[src/rtl/load_store_unit_pkg.sv]
// Shared types and constants for the MEM-stage load/store unit.
// Access-size encodings follow the ls_size field of the pipeline request.
package load_store_unit_pkg;

    localparam logic [1:0] SZ_BYTE = 2'b00;
    localparam logic [1:0] SZ_HALF = 2'b01;
    localparam logic [1:0] SZ_WORD = 2'b10;
    localparam logic [1:0] SZ_RSVD = 2'b11;

    typedef enum logic [1:0] {
        IDLE = 2'b00,
        REQ  = 2'b01,
        DONE = 2'b10
    } lsu_state_t;

    // Reserved size, odd halfword, or word not on a 4-byte boundary.
    function automatic logic bad_alignment(input logic [1:0] size, input logic [1:0] lo);
        logic bad;
        bad = 1'b0;
        case (size)
            SZ_HALF: bad = lo[0];
            SZ_WORD: bad = (lo != 2'b00);
            SZ_RSVD: bad = 1'b1;
            default: bad = 1'b0;
        endcase
        return bad;
    endfunction

endpackage

[src/rtl/load_store_unit_if.sv]
// Pipeline-side and data-memory-side signals of the load/store unit.
// master = the LSU itself; slave = its environment (pipeline + data memory).
interface load_store_unit_if #(
    parameter int ADDR_W = 32
);
    // Pipeline side: ls_valid is held stable while stall=1; the request is
    // consumed on the edge where stall=0 (result then reported by ld_valid).
    logic              ls_valid;
    logic              ls_read;
    logic              ls_write;
    logic [1:0]        ls_size;
    logic              ls_unsigned;
    logic [ADDR_W-1:0] ls_addr;
    logic [31:0]       ls_wdata;
    logic              stall;
    logic              ld_valid;
    logic [31:0]       ld_data;
    logic              addr_err;
    logic              bus_err;
    // Memory side: mem_req with its qualifiers stays stable until the cycle
    // mem_ack is seen (or the timeout expires); read data is valid with mem_ack.
    logic              mem_req;
    logic              mem_we;
    logic [ADDR_W-1:0] mem_addr;
    logic [3:0]        mem_be;
    logic [31:0]       mem_wdata;
    logic              mem_ack;
    logic [31:0]       mem_rdata;

    modport master (
        input  ls_valid, ls_read, ls_write, ls_size, ls_unsigned, ls_addr, ls_wdata,
        input  mem_ack, mem_rdata,
        output stall, ld_valid, ld_data, addr_err, bus_err,
        output mem_req, mem_we, mem_addr, mem_be, mem_wdata
    );

    modport slave (
        output ls_valid, ls_read, ls_write, ls_size, ls_unsigned, ls_addr, ls_wdata,
        output mem_ack, mem_rdata,
        input  stall, ld_valid, ld_data, addr_err, bus_err,
        input  mem_req, mem_we, mem_addr, mem_be, mem_wdata
    );

endinterface

[src/rtl/load_store_unit_lane_align.sv]
// Byte-lane steering: store replication and byte enables, load extract/extend.
// Purely combinational; lanes are little-endian with lane = addr[1:0].
module load_store_unit_lane_align
    import load_store_unit_pkg::*;
(
    input  logic [1:0]  st_size_i,
    input  logic [1:0]  st_lane_i,
    input  logic [31:0] st_data_i,
    output logic [3:0]  st_be_o,
    output logic [31:0] st_wdata_o,
    input  logic [1:0]  ld_size_i,
    input  logic [1:0]  ld_lane_i,
    input  logic        ld_unsigned_i,
    input  logic [31:0] ld_rdata_i,
    output logic [31:0] ld_data_o
);

    logic [7:0]  ld_byte;
    logic [15:0] ld_half;

    always_comb begin
        st_be_o    = 4'b0000;
        st_wdata_o = st_data_i;
        case (st_size_i)
            SZ_BYTE: begin
                st_be_o    = 4'b0001 << st_lane_i;
                st_wdata_o = {4{st_data_i[7:0]}};
            end
            SZ_HALF: begin
                st_be_o    = 4'b0011 << {st_lane_i[1], 1'b0};
                st_wdata_o = {2{st_data_i[15:0]}};
            end
            SZ_WORD: st_be_o = 4'b1111;
            default: st_be_o = 4'b0000;
        endcase
    end

    assign ld_byte = ld_rdata_i[{ld_lane_i, 3'b000} +: 8];
    assign ld_half = ld_rdata_i[{ld_lane_i[1], 4'b0000} +: 16];

    always_comb begin
        ld_data_o = ld_rdata_i;
        case (ld_size_i)
            SZ_BYTE: ld_data_o = ld_unsigned_i ? {24'h0, ld_byte}
                                               : {{24{ld_byte[7]}}, ld_byte};
            SZ_HALF: ld_data_o = ld_unsigned_i ? {16'h0, ld_half}
                                               : {{16{ld_half[15]}}, ld_half};
            default: ld_data_o = ld_rdata_i;
        endcase
    end

endmodule

[src/rtl/load_store_unit.sv]
// MEM-stage load/store unit: accepts one access, runs req/ack to data memory
// with a timeout, and reports extended load data plus error flags for one cycle.
module load_store_unit
    import load_store_unit_pkg::*;
#(
    parameter int ADDR_W  = 32,
    parameter int TIMEOUT = 16
) (
    input  logic               clock,
    input  logic               reset_n,
    load_store_unit_if.master  bus,
    output lsu_state_t         state_o
);

    localparam int              CNT_W    = $clog2(TIMEOUT + 1);
    localparam logic [CNT_W-1:0] CNT_LAST = CNT_W'(TIMEOUT - 1);

    lsu_state_t        state_q, state_d;
    logic [CNT_W-1:0]  cnt_q, cnt_d;
    logic              we_q, we_d;
    logic [ADDR_W-1:0] addr_q, addr_d;
    logic [3:0]        be_q, be_d;
    logic [31:0]       wdata_q, wdata_d;
    logic [1:0]        size_q, size_d;
    logic              uns_q, uns_d;
    logic [1:0]        lane_q, lane_d;
    logic [31:0]       data_q, data_d;
    logic              aerr_q, aerr_d;
    logic              berr_q, berr_d;

    logic        accept;
    logic        illegal;
    logic [3:0]  st_be;
    logic [31:0] st_wdata;
    logic [31:0] ld_ext;

    assign accept  = bus.ls_valid & (bus.ls_read | bus.ls_write);
    assign illegal = (bus.ls_read & bus.ls_write) | bad_alignment(bus.ls_size, bus.ls_addr[1:0]);

    // Store lanes come from the live request; load extraction uses the captured one.
    load_store_unit_lane_align u_align (
        .st_size_i     (bus.ls_size),
        .st_lane_i     (bus.ls_addr[1:0]),
        .st_data_i     (bus.ls_wdata),
        .st_be_o       (st_be),
        .st_wdata_o    (st_wdata),
        .ld_size_i     (size_q),
        .ld_lane_i     (lane_q),
        .ld_unsigned_i (uns_q),
        .ld_rdata_i    (bus.mem_rdata),
        .ld_data_o     (ld_ext)
    );

    always_ff @(posedge clock or negedge reset_n) begin
        if (!reset_n) begin
            state_q <= IDLE;
            cnt_q   <= '0;
            we_q    <= 1'b0;
            addr_q  <= '0;
            be_q    <= 4'b0000;
            wdata_q <= 32'h0;
            size_q  <= 2'b00;
            uns_q   <= 1'b0;
            lane_q  <= 2'b00;
            data_q  <= 32'h0;
            aerr_q  <= 1'b0;
            berr_q  <= 1'b0;
        end else begin
            state_q <= state_d;
            cnt_q   <= cnt_d;
            we_q    <= we_d;
            addr_q  <= addr_d;
            be_q    <= be_d;
            wdata_q <= wdata_d;
            size_q  <= size_d;
            uns_q   <= uns_d;
            lane_q  <= lane_d;
            data_q  <= data_d;
            aerr_q  <= aerr_d;
            berr_q  <= berr_d;
        end
    end

    always_comb begin
        state_d = state_q;
        cnt_d   = cnt_q;
        we_d    = we_q;
        addr_d  = addr_q;
        be_d    = be_q;
        wdata_d = wdata_q;
        size_d  = size_q;
        uns_d   = uns_q;
        lane_d  = lane_q;
        data_d  = data_q;
        aerr_d  = aerr_q;
        berr_d  = berr_q;
        case (state_q)
            IDLE: begin
                if (accept) begin
                    we_d    = bus.ls_write;
                    addr_d  = {bus.ls_addr[ADDR_W-1:2], 2'b00};
                    be_d    = st_be;
                    wdata_d = bus.ls_write ? st_wdata : 32'h0;
                    size_d  = bus.ls_size;
                    uns_d   = bus.ls_unsigned;
                    lane_d  = bus.ls_addr[1:0];
                    data_d  = 32'h0;
                    aerr_d  = illegal;
                    berr_d  = 1'b0;
                    cnt_d   = '0;
                    state_d = illegal ? DONE : REQ;
                end
            end
            REQ: begin
                cnt_d = cnt_q + CNT_W'(1);
                // An ack on the final allowed cycle still completes normally.
                if (bus.mem_ack) begin
                    data_d  = we_q ? 32'h0 : ld_ext;
                    state_d = DONE;
                end else if (cnt_q == CNT_LAST) begin
                    data_d  = 32'h0;
                    berr_d  = 1'b1;
                    state_d = DONE;
                end
            end
            DONE:    state_d = IDLE;
            default: state_d = IDLE;
        endcase
    end

    // Gating stall with reset_n keeps it low while reset holds an accepting request.
    assign bus.stall     = reset_n & (((state_q == IDLE) & accept) | (state_q == REQ));
    assign bus.mem_req   = (state_q == REQ);
    assign bus.mem_we    = we_q;
    assign bus.mem_addr  = addr_q;
    assign bus.mem_be    = be_q;
    assign bus.mem_wdata = wdata_q;
    assign bus.ld_valid  = (state_q == DONE);
    assign bus.ld_data   = (state_q == DONE) ? data_q : 32'h0;
    assign bus.addr_err  = (state_q == DONE) & aerr_q;
    assign bus.bus_err   = (state_q == DONE) & berr_q;
    assign state_o       = state_q;

endmodule

[src/flat_wrapper.sv]
// flat-port wrapper written by rule: the top's interface ports become plain ports
module load_store_unit_flat import load_store_unit_pkg::*;
#(
    parameter int ADDR_W  = 32,
    parameter int TIMEOUT = 16
)
  (clock, reset_n, state_o, bus_ls_valid, bus_ls_read, bus_ls_write, bus_ls_size, bus_ls_unsigned, bus_ls_addr, bus_ls_wdata, bus_mem_ack, bus_mem_rdata, bus_stall, bus_ld_valid, bus_ld_data, bus_addr_err, bus_bus_err, bus_mem_req, bus_mem_we, bus_mem_addr, bus_mem_be, bus_mem_wdata);
  load_store_unit_if #(.ADDR_W(ADDR_W)) bus_i ();
  input  logic clock;
  input  logic reset_n;
  output lsu_state_t state_o;
  input wire logic [$bits(bus_i.ls_valid)-1:0] bus_ls_valid;
  input wire logic [$bits(bus_i.ls_read)-1:0] bus_ls_read;
  input wire logic [$bits(bus_i.ls_write)-1:0] bus_ls_write;
  input wire logic [$bits(bus_i.ls_size)-1:0] bus_ls_size;
  input wire logic [$bits(bus_i.ls_unsigned)-1:0] bus_ls_unsigned;
  input wire logic [$bits(bus_i.ls_addr)-1:0] bus_ls_addr;
  input wire logic [$bits(bus_i.ls_wdata)-1:0] bus_ls_wdata;
  input wire logic [$bits(bus_i.mem_ack)-1:0] bus_mem_ack;
  input wire logic [$bits(bus_i.mem_rdata)-1:0] bus_mem_rdata;
  output wire logic [$bits(bus_i.stall)-1:0] bus_stall;
  output wire logic [$bits(bus_i.ld_valid)-1:0] bus_ld_valid;
  output wire logic [$bits(bus_i.ld_data)-1:0] bus_ld_data;
  output wire logic [$bits(bus_i.addr_err)-1:0] bus_addr_err;
  output wire logic [$bits(bus_i.bus_err)-1:0] bus_bus_err;
  output wire logic [$bits(bus_i.mem_req)-1:0] bus_mem_req;
  output wire logic [$bits(bus_i.mem_we)-1:0] bus_mem_we;
  output wire logic [$bits(bus_i.mem_addr)-1:0] bus_mem_addr;
  output wire logic [$bits(bus_i.mem_be)-1:0] bus_mem_be;
  output wire logic [$bits(bus_i.mem_wdata)-1:0] bus_mem_wdata;
  assign bus_i.ls_valid = bus_ls_valid;
  assign bus_i.ls_read = bus_ls_read;
  assign bus_i.ls_write = bus_ls_write;
  assign bus_i.ls_size = bus_ls_size;
  assign bus_i.ls_unsigned = bus_ls_unsigned;
  assign bus_i.ls_addr = bus_ls_addr;
  assign bus_i.ls_wdata = bus_ls_wdata;
  assign bus_i.mem_ack = bus_mem_ack;
  assign bus_i.mem_rdata = bus_mem_rdata;
  assign bus_stall = bus_i.stall;
  assign bus_ld_valid = bus_i.ld_valid;
  assign bus_ld_data = bus_i.ld_data;
  assign bus_addr_err = bus_i.addr_err;
  assign bus_bus_err = bus_i.bus_err;
  assign bus_mem_req = bus_i.mem_req;
  assign bus_mem_we = bus_i.mem_we;
  assign bus_mem_addr = bus_i.mem_addr;
  assign bus_mem_be = bus_i.mem_be;
  assign bus_mem_wdata = bus_i.mem_wdata;
  load_store_unit #(.ADDR_W(ADDR_W), .TIMEOUT(TIMEOUT)) u_core (.clock(clock), .reset_n(reset_n), .bus(bus_i), .state_o(state_o));
endmodule
[config.mk]
export PLATFORM = asap7
export DESIGN_NAME = load_store_unit_flat
export DESIGN_NICKNAME = d
export VERILOG_FILES = /design/src/rtl/load_store_unit_pkg.sv /design/src/rtl/load_store_unit_if.sv /design/src/rtl/load_store_unit_lane_align.sv /design/src/rtl/load_store_unit.sv /design/src/flat_wrapper.sv
export SDC_FILE = /design/constraint.sdc
export NUM_CORES = 1
export LEC_CHECK = 0
export BUFFER_PORTS_ARGS = -buffer_cell BUFx2_ASAP7_75t_R
export CELL_PAD_IN_SITES_DETAIL_PLACEMENT = 1
export CELL_PAD_IN_SITES_GLOBAL_PLACEMENT = 1
export CORE_ASPECT_RATIO = 1.25
export CORE_MARGIN = 1
export CORE_UTILIZATION = 38
export CORNER = TC
export CTS_BUF_LIST = BUFx8_ASAP7_75t_R
export CTS_CLUSTER_SIZE = 16
export DETAILED_ROUTE_END_ITERATION = 10
export PLACE_DENSITY = 0.85
export SETUP_SLACK_MARGIN = 20.0
export SLEW_MARGIN = 20
export SYNTH_ARGS = -nofsm -noshare
export SYNTH_HDL_FRONTEND = slang
export SYNTH_HIERARCHICAL = 1
export SYNTH_MINIMUM_KEEP_SIZE = 0
export SYNTH_SLANG_ARGS = --single-unit
[constraint.sdc]
# times in ps, capacitances in fF
create_clock -name clock -period 230 [get_ports clock]
set_input_delay 23 -clock clock [delete_from_list [all_inputs] [get_ports clock]]
set_output_delay 23 -clock clock [all_outputs]
set_load 0.5 [all_outputs]
==> results_dict.tcl <==
set metrics [dict create \
    ir_drop_uv 4840 \
    drc 0 \
    critical_path_class "register to output port" \
    maxUsedRoutingLayer "M5" \
    grt_util_all_layers 0.113 \
    hp-class "input pin to async pin" \
    wirelength_mm 3.10 \
    nFillCells 1746 \
    num_rows 64 \
    fin_crit_sh 1.13 \
    cts_max_path_buffers 2 \
    synth_top_area_cell "DFFASRHQNx1" \
    dpl.cell_count 1122 \
    finalPower_mw 2.19 \
    arrival_ps 238 \
    power.density_mw_per_mm2 15900 \
    viasPerCell 6.69 \
    area_growth_pct 48.1 \
    vias 8328 \
    startpoint_type "register" \
    fin_cells 1245 \
    fin_hold_ws_ps -1.02 \
    wl_m4_um 330 \
    synth-seq-cells 113 \
    io_buffers 210 \
    syn_area_per_cell_um2 0.135 \
    setup_ws_ps -30.8 \
    yosysWarningCount 34 \
    m2_length_um 984 \
    cts_buffers 17 \
    grt_pass1_vias 8018 \
    rsz0062_at_grt "yes" \
    setup_violations 149 \
    clock-root-buffer "BUFx8" \
    antenna_left 0 \
    drive_gt1_frac 0.484 \
    synth-simple-area-share 0.161 \
    postLayoutCoreUtil 0.570 \
    final_nets 1209 \
    synth_xor_area_frac 0.00173 \
    drt_first_pass_iters 4 \
    finalMaxSlewViolations 0 \
    end_kind "output port" \
    violations "negative hold slack, negative setup slack" \
    cts_tree "done" \
    drt_iter0_drc 205 \
    synth_top_area_frac 0.462 \
    synth_top_flop_cell "DFFASRHQNx1" \
    synthArstFlopShare 1.00 \
    die_area_um2 311 \
    gp_congestion 0.579 \
    die_y_um 19.5 \
    synth_comb_area_leader "compound AO/OA/AOI/OAI gates" \
    synth_commonest_cells "AO21x1 (123), INVx1 (119), DFFASRHQNx1 (113)" \
    num_io_pins 213 \
    worstMarginPinSlew_ps 166 \
    initial_core_util 0.385 \
    slew_headroom 0.480 \
    wl_m3_mm 1.63 \
    drv_cap 0 \
    grt_max_degree 63 \
    htree_levels 4 \
    cts.sinks 113 \
    post-synth-top-count-cell "AO21x1" \
    max_freq_mhz 3830 \
    detail_route.wl_per_cell_um 2.49 \
    outcome "finished, violations left" \
    antennaDiodeCount 0 \
    syn_inst 688 \
    synth_area_leaders "DFFASRHQNx1 (46%), AO21x1 (12%), AND2x2 (7.2%)" \
    die_w_um 16.0 \
    synth_compound_area_frac 0.262 \
    p_leak_nw 119 \
    grt_overflow 0 \
    synthAdderAreaFrac 0 \
    core-area_um2 241 \
    cp_max_fo 3 \
    worstSkewPairLatency_ps 63 \
    path_clk_slew_ps 16 \
    ys_seq_area_frac 0.462 \
    syn_area_um2 92.7 \
    grt_pass1_wl_mm 4.44 \
    cp.required_ps 207 \
    finalClockSkew_ps 4.31 \
    post-place-ws_ps -36.0 \
    hpwl_mm 1.94 \
    hold_violations 1 \
    ys_types 32 \
    period_minus_slack_ps 261 \
]
[where the power goes]
part | switching, mW | internal (mW) | total, mW | leakage [nW]
Combinational | 0.462 | 0.533 | 0.994 | 96.0
Sequential | 0.0447 | 0.608 | 0.653 | 17.9
Clock | 0.246 | 0.297 | 0.543 | 5.41
Total | 0.752 | 1.44 | 2.19 | 119
[worst max-delay path, cell delays in order, from the launching register on]
cell	delay, ps
DFFASRHQNx1	61
BUFx3	28
BUFx6f	20
NAND3x2	15
NAND2x2	12
AND2x2	20
BUFx3	17
[area by class of cell]
class | instances | area (um2) | share of cell area
well taps | 128 | 3.73 | 0.0272
inverters | 123 | 5.63 | 0.0410
flip-flops and latches | 113 | 42.8 | 0.312
repair buffers | 341 | 33.1 | 0.241
clock inverters | 13 | 0.875 | 0.00637
clock buffers | 19 | 3.32 | 0.0242
tie cells | 115 | 5.03 | 0.0366
multi-input cells | 393 | 42.8 | 0.312
[sequential cells by signal, summed over array words and instances, names as in the netlist]
| signal | cells |
|---|---|
| u_core/bus.mem_wdata | 32 |
| u_core/data_q | 32 |
| u_core/bus.mem_addr | 30 |
| u_core/cnt_q | 5 |
| u_core/bus.mem_be | 4 |
| u_core/lane_q | 2 |
| u_core/size_q | 2 |
| u_core/state_o | 2 |
| u_core/aerr_q | 1 |
| u_core/berr_q | 1 |
| u_core/bus.mem_we | 1 |
| u_core/uns_q | 1 |
[placed cells by master, fill, tap and decap left out, types with 6 or more instances in the layout]
cell type / count
AND2x2: 41
AND2x4: 35
AND3x1: 66
AO21x1: 121
AO221x1: 17
AO222x2: 14
AO22x2: 36
BUFx12f: 25
BUFx2: 209
BUFx3: 74
BUFx6f: 31
BUFx8: 19
DFFASRHQNx1: 113
INVx1: 118
INVx2: 6
INVx3: 6
OA21x2: 22
TIEHIx1: 113
[kinds of logic (layout without fill, tap and decap cells)]
family / count (synthesis) / in the layout
compound gates: 221 / 224
flops: 113 / 113
other cells: 2 / 115
xor+xnor: 1 / 1
buf+inv: 184 / 496
simple gates: 167 / 168
[per-layer routing]
layer / vias up / global-route usage
M3: 634 / 0.245
M4: 139 / 0.0481
M1: 3037 / -
M2: 4518 / 0.219
M7: - / 0
M5: 0 / 0.0392
M6: 0 / 0
[metrics by stage]
step | area, um2 | hold slack (ps) | TNS, ps
2_1_floorplan | 101 | 1.84 | -533
6_report | 137 | -1.02 | -3361
4_1_cts | 133 | 0.694 | -2056
5_1_grt | 137 | 0.917 | -4172
3_3_place_gp | 118 | 61.5 | -770
3_5_place_dp | 118 | 61.9 | -945
[worst paths after layout]
check                                  start                       end  slack, ps  cells after the start
max in group asynchronous            reset_n  u_core/bus.mem_wdata[22]        167                      3
min reg2reg                u_core/data_q[27]         u_core/data_q[27]         68                      2
min                                  reset_n           u_core/cnt_q[3]         -1                      3
max reg2reg                u_core/state_o[0]          u_core/data_q[2]        -29                      9
min in group clock           bus_ls_wdata[4]   u_core/bus.mem_wdata[4]          3                      3
max                        u_core/state_o[1]                 bus_stall        -31                      6
[what timing repair did]
| action | CTS | global route |
|---|---|---|
| pin swaps | 21 | 82 |
| gates cloned | 17 | 9 |
| hold buffers | 39 | 0 |
| setup endpoints to repair | 147 | 151 |
| gates resized for setup | 125 | 51 |
| hold endpoints to repair | 89 | 0 |
| setup buffers | 18 | 8 |
Power figures use the tool's default switching activity.
